## src/rtl/layer_in_buf.sv

```systemverilog
// Serial-to-parallel activation buffer feeding the combinational layer.
// Optional framing check on s_last: define LAYER_IN_BUF_LAST_CHECK_EN.
module layer_in_buf #(
  parameter int WIDTH = 8,
  parameter int IN    = 84
) (
  input  logic             clk,
  input  logic             rst,
  input  logic             s_valid,
  output logic             s_ready,
  input  logic [WIDTH-1:0] s_data,
  input  logic             s_last,
  output logic [WIDTH-1:0] x [0:IN-1],
  output logic             x_valid,
  input  logic             x_ready,
  output logic             err,
  output logic [15:0]      vec_cnt
);

  localparam int IW = (IN > 1) ? $clog2(IN) : 1;

  typedef enum logic {
    FILL = 1'b0,
    HOLD = 1'b1
  } state_t;

  state_t           state_q, state_d;
  logic [IW-1:0]    idx_q, idx_d;
  logic             err_q, err_d;
  logic [15:0]      cnt_q, cnt_d;
  logic [WIDTH-1:0] x_q [0:IN-1];

  logic beat;
  logic at_end;
  logic early;
  logic miss;

  assign s_ready = (state_q == FILL) & ~rst;
  assign x_valid = (state_q == HOLD);
  assign beat    = s_valid & s_ready;
  assign at_end  = (idx_q == IW'(IN - 1));

`ifdef LAYER_IN_BUF_LAST_CHECK_EN
  assign early = beat & s_last & ~at_end;
  assign miss  = beat & at_end & ~s_last;
`else
  logic last_unused;
  assign last_unused = s_last;
  assign early = 1'b0;
  assign miss  = 1'b0;
`endif

  // Next-state for the fill/hold sequencer and its counters.
  always_comb begin
    state_d = state_q;
    idx_d   = idx_q;
    err_d   = err_q;
    cnt_d   = cnt_q;
    unique case (1'b1)
      (state_q == FILL): begin
        if (beat) begin
          if (early) begin
            idx_d = '0;
            err_d = 1'b1;
          end else if (at_end) begin
            idx_d   = '0;
            state_d = HOLD;
            if (miss) err_d = 1'b1;
          end else begin
            idx_d = idx_q + 1'b1;
          end
        end
      end
      (state_q == HOLD): begin
        if (x_ready) begin
          state_d = FILL;
          cnt_d   = cnt_q + 16'd1;
        end
      end
      default: ;
    endcase
  end

  // State, counters and the vector registers; reset wins over handshakes.
  always_ff @(posedge clk) begin
    if (rst) begin
      state_q <= FILL;
      idx_q   <= '0;
      err_q   <= 1'b0;
      cnt_q   <= '0;
      for (int k = 0; k < IN; k++) x_q[k] <= '0;
    end else begin
      state_q <= state_d;
      idx_q   <= idx_d;
      err_q   <= err_d;
      cnt_q   <= cnt_d;
      if (beat) x_q[idx_q] <= s_data;
    end
  end

  assign x       = x_q;
  assign err     = err_q;
  assign vec_cnt = cnt_q;

endmodule

```

## config.mk

```make
export PLATFORM = ihp-sg13g2
export DESIGN_NAME = layer_in_buf
export DESIGN_NICKNAME = d
export VERILOG_FILES = /design/src/rtl/layer_in_buf.sv
export SDC_FILE = /design/constraint.sdc
export NUM_CORES = 1
export LEC_CHECK = 0
export BUFFER_PORTS_ARGS = -buffer_cell sg13g2_buf_4
export CORE_MARGIN = 17
export CORE_UTILIZATION = 60
export DETAILED_ROUTE_END_ITERATION = 8
export GPL_TIMING_DRIVEN = 0
export PLACE_DENSITY = 0.88
export SKIP_CTS_REPAIR_TIMING = 1
export SKIP_LAST_GASP = 1
export SYNTH_ARGS = -nofsm -noshare
export SYNTH_HDL_FRONTEND = slang
export SYNTH_SLANG_ARGS = --single-unit
```

## constraint.sdc

```tcl
create_clock -name clk -period 2.9 [get_ports clk]
set_input_delay 0.145 -clock clk [delete_from_list [all_inputs] [get_ports clk]]
set_output_delay 0.145 -clock clk [all_outputs]
set_load 0.005 [all_outputs]
```

# [Word level (Yosys, flattened, before mapping)]
# Cells that the tools add are included.
[totals] regBits=696 out_inout_bits=691
[op_classes] n_addsub=2 n_lt_le_gt_ge=2 n_eq_ne=1 mux=8 bitwise=5 reduce_logical=3
[op_table] op="$bwmux 672" count=1
[op_table] op="$demux 8 s7" count=1
[op_table] op="$add 16x1->16 const B" count=1
[op_table] op="$ge 8x8->1 const B" count=1
[op_table] op="$lt 8x1->1 const B" count=1
[op_table] op="$mux 8" count=1
[op_table] op="$not 7->8" count=1
[op_table] op="$add 7x1->7 const B" count=1
[op_table] op="$eq 7x7->1 const B" count=1
[op_table] op="$mux 7" count=1
[op_table] op="$reduce_and 2->1" count=2
[op_table] op="$mux 1" count=3
[op_table] op="$and 1x1->1" count=2
[op_table] op="$not 1->1" count=2
[op_table] op="$pmux 1 s2" count=1
[op_table] op="$logic_and 1x1->1" count=1

# [Logic depth before layout (Yosys ltp)]
[depth] depth_word=6 depth_mapped=9 ltp_nobuf=4

# [Least setup slack after synthesis]
# No wires, ideal clock.
[synth_path] kind="reg-to-reg" startpoint="register state_q (netlist: x_valid)" endpoint="register cnt_q[13] (netlist: vec_cnt[13])" setup_ns=0.122 arrival_ns=0.977 slack_ns=1.801 stages_incl_launch_ff=8 synth_period_minus_slack_ns=1.099 path_cell_list="dfrbpq_1 buf_8 and4_1 buf_4 nand3_1 buf_4 nor3_1 mux2_1"
[synth_via] elab_chain_cells=1
[synth_lines] element="from (decl)" line_no="27" source="state_t state_q, state_d;"
[synth_lines] element="from (signal assigned)" line_no="93" source="state_q <= state_d;"
[synth_lines] element="$reduce_and 2->1 (no source line)"
[synth_lines] element="to (signal assigned)" line_no="96" source="cnt_q <= cnt_d;"
[synth_lines] element="to (decl)" line_no="30" source="logic [15:0] cnt_q, cnt_d;"
# No other way between the ends.
# A chain may end at the register's enable or synchronous reset.

# [Final worst setup path]
[layout_path] startpoint="register state_q (netlist: x_valid)" endpoint="register x_q, in the netlist x[380]"
[layout_via] elab_chain_cells=3
[layout_lines] element="$not 1->1" line_no="38" source="assign s_ready = (state_q == FILL) & ~rst;"
[layout_lines] element="$and 1x1->1" line_no="38"
[layout_lines] element="$and 1x1->1" line_no="40" source="assign beat = s_valid & s_ready;"
[layout_lines] element="to (signal, indexed assignment)" line_no="97" source="if (beat) x_q[idx_q] <= s_data;"
[layout_lines] element="to (decl)" line_no="31" source="logic [WIDTH-1:0] x_q [0:IN-1];"
# No other way between the ends.

==> results_dict.tcl <==
set metrics [dict create \
    slowest_stage "buf_1" \
    startpoint_type "flop" \
    slew_viol_final 0 \
    crit_family "buffers and inverters" \
    clock-sinks 696 \
    setup_viol 0 \
    post-place-cells 5167 \
    place_congestion 0.5914 \
    synth_warnings 1 \
    final-hold-violation-count 0 \
    coreArea_um2 97600 \
    wl_metal2_um 92550 \
    portBuffers 691 \
    dp_hpwl_um 163500 \
    synth_top_area_share_pct 57.20 \
    grt_max_degree 17 \
    ctsHtreeMaxLevel 4 \
    path_clk_slew_ns 0.03 \
    dr_total_vias 35480 \
    fin_skew_ns 0.03194 \
    use_metal4_pct 4.782 \
    die_h_um 349.2 \
    routedWlPerCell_um 39.93 \
    clock_latency_ns 0.36 \
    fin_cells 5282 \
    dieArea_um2 121900 \
    cp.arrival_ns 2.74 \
    status "finished with violations" \
    n_antenna_cell 0 \
    drc 0 \
    max-cap-violations 0 \
    vias_per_cell 6.716 \
    rsz0062_at_grt "false" \
    path_buf_inv 7 \
    ys_seq_elements 696 \
    syn_to_final_growth_pct 39.02 \
    synth_commonest_cells "696 x dfrbpq_1, 679 x a21oi_1, 623 x nand3_1, 614 x o21ai_1, 165 x buf_4" \
    clock.fmax_mhz 396.7 \
    synth.area.top_cells "dfrbpq_1 57%, a21oi_1 10%, nand3_1 9.5%, o21ai_1 9.3%, buf_4 4.0%" \
    peakVddDrop_mv 6.053 \
    finalCritPeriodShare_pct 86.93 \
    drive_gt1_share_pct 21.64 \
    drtIter0Drc 3488 \
    cp-end-kind "flop" \
    worstPathCellList "buf_8 > nand2b_1 > buf_8 > buf_1 > nor3_1 > buf_4 > buf_1 > buf_8 > buf_1 > nand3_1 > a21oi_1" \
    start_util_pct 61.08 \
    relSlewSlack_pct 68.21 \
    yosysMostFrequentCell "dfrbpq_1" \
    synth_cells 3361 \
    fin_tns_setup_ns 0 \
    min_period_ns 2.521 \
    whs_ns 0.08303 \
    synth_cell_types 34 \
    crit_type "flop to flop" \
    wirelength_um 210900 \
    fin_ws_ns 0.3791 \
    clock_path_buffers 3 \
    drtPass1Iterations 7 \
    yosysSeqAreaShare_pct 57.20 \
    syn_avg_cell_area_um2 17.74 \
    boundaryPins 704 \
    nWellTaps 0 \
    nets 5288 \
    cts_root_buf "buf_16" \
    wl_metal4_um 24730 \
    cp.required_ns 3.12 \
    grt_pass1_vias 33270 \
    fp.dieW_um 349.2 \
    hold_path.class "primary input to flop" \
    power_density_nw_per_um2 270.4 \
    fillers 3281 \
    gr-usage-metal3_pct 33.78 \
    overflow 0 \
    grt_util_metal2_pct 50.19 \
    ant_nets 0 \
    rows 82 \
    crit_fanout 8 \
    slowest_delay_ns 0.62 \
    antenna_found_initial 0 \
    cts_tree "built" \
    grt_util_all_layers_pct 21.78 \
    synth_area_leader_cell "dfrbpq_1" \
    synth_flop_cell "dfrbpq_1" \
    cts_buffers 104 \
    drv_fanout 1 \
    busiest_layer "Metal2" \
    p_leak_nw 1682 \
    violations "max-fanout violations" \
    wl_metal3_um 91130 \
    tightest_slew_ns 0.7972 \
    pre_cts_slack_ns 0.3016 \
    grt_pass1_wl_um 295500 \
    p_total_w 0.02241 \
    syn_area_um2 59610 \
]
==> sequential cells by signal, indices dropped and copies added (netlist names) <==
name,count
idx_q,7
x_valid,1
x,672
vec_cnt,16
==> layout by cell type, fill, tap and decap left out, drive strengths merged <==
cell type | netlist | final
inv | 3 | 3
xor2 | 6 | 6
a22oi | 1 | 1
nand2 | 144 | 144
xnor2 | 7 | 7
and4 | 3 | 3
a21o | 1 | 1
nand4 | 14 | 14
and3 | 1 | 1
or2 | 3 | 3
or4 | 2 | 2
tielo | 1 | 1
o21ai | 614 | 614
nor3 | 10 | 10
nor2 | 23 | 23
tiehi | 1 | 696
and2 | 11 | 11
a221oi | 1 | 1
nand3 | 623 | 623
nand3b | 2 | 2
buf | 483 | 1709
nor4 | 12 | 12
mux2 | 2 | 2
a21oi | 679 | 679
nand2b | 5 | 5
nor2b | 10 | 10
or3 | 3 | 3
dfrbpq | 696 | 696
==> cells by family after synthesis <==
kind of cell | count (synthesis) | share of synthesized area [%]
xor gates and xnor gates | 13 | 0.3165
other | 2 | 0.02435
muxes | 2 | 0.06087
buffers and inverters | 486 | 9.725
DFF | 696 | 57.20
AOI/OAI and AO/OA | 1296 | 19.74
and+or+nand+nor | 866 | 12.94
==> worst min-delay path, cell delays in order <==
cell     delay (ns)
buf_2          0.08
inv_1          0.04
a22oi_1        0.09
nor2_1         0.04
==> cell type report <==
| cell class | count | area [µm²] | area share [%] |
|---|---|---|---|
| inverters | 3 | 16.33 | 0.01970 |
| tie cells | 697 | 5059 | 6.104 |
| repair buffers | 1113 | 13090 | 15.80 |
| plain buffers | 483 | 5781 | 6.975 |
| multi-input cells | 2177 | 19700 | 23.78 |
| clock buffers | 113 | 5126 | 6.185 |
| flip-flops and latches | 696 | 34100 | 41.14 |
==> power by group <==
group          internal, W  switching (W)  total, W
logic             0.000150       0.000571  0.000722
registers           0.0130     0.00000600    0.0130
clock network      0.00565        0.00301   0.00866
total               0.0188        0.00358    0.0224
==> per-layer routing <==
metal / vias up / share of wire [%]
Metal1: 15610 / -
Metal5: - / 1.2
Metal2: 17030 / 44
Metal4: 156 / 12
Metal3: 2683 / 43
==> metrics by stage <==
| step | instance area, µm² | utilization (%) |
|---|---|---|
| final | 82870 | 84.91 |
| after global routing | 82870 | 84.91 |
| after CTS | 82860 | 84.90 |
| after detailed placement | 77730 | 79.65 |
| after global placement | 74690 | 76.52 |
| after floorplan | 64660 | - |
==> worst paths after layout <==
kind	start	to	slack, ns	cells after the start
max	x_valid	x[380]	0.38	11
min	x_ready	x_valid	0.08	4
max reg2reg	x_valid	x[380]	0.38	11
min reg2reg	x[656]	x[656]	0.30	2
(Power assumes the default switching activity.)
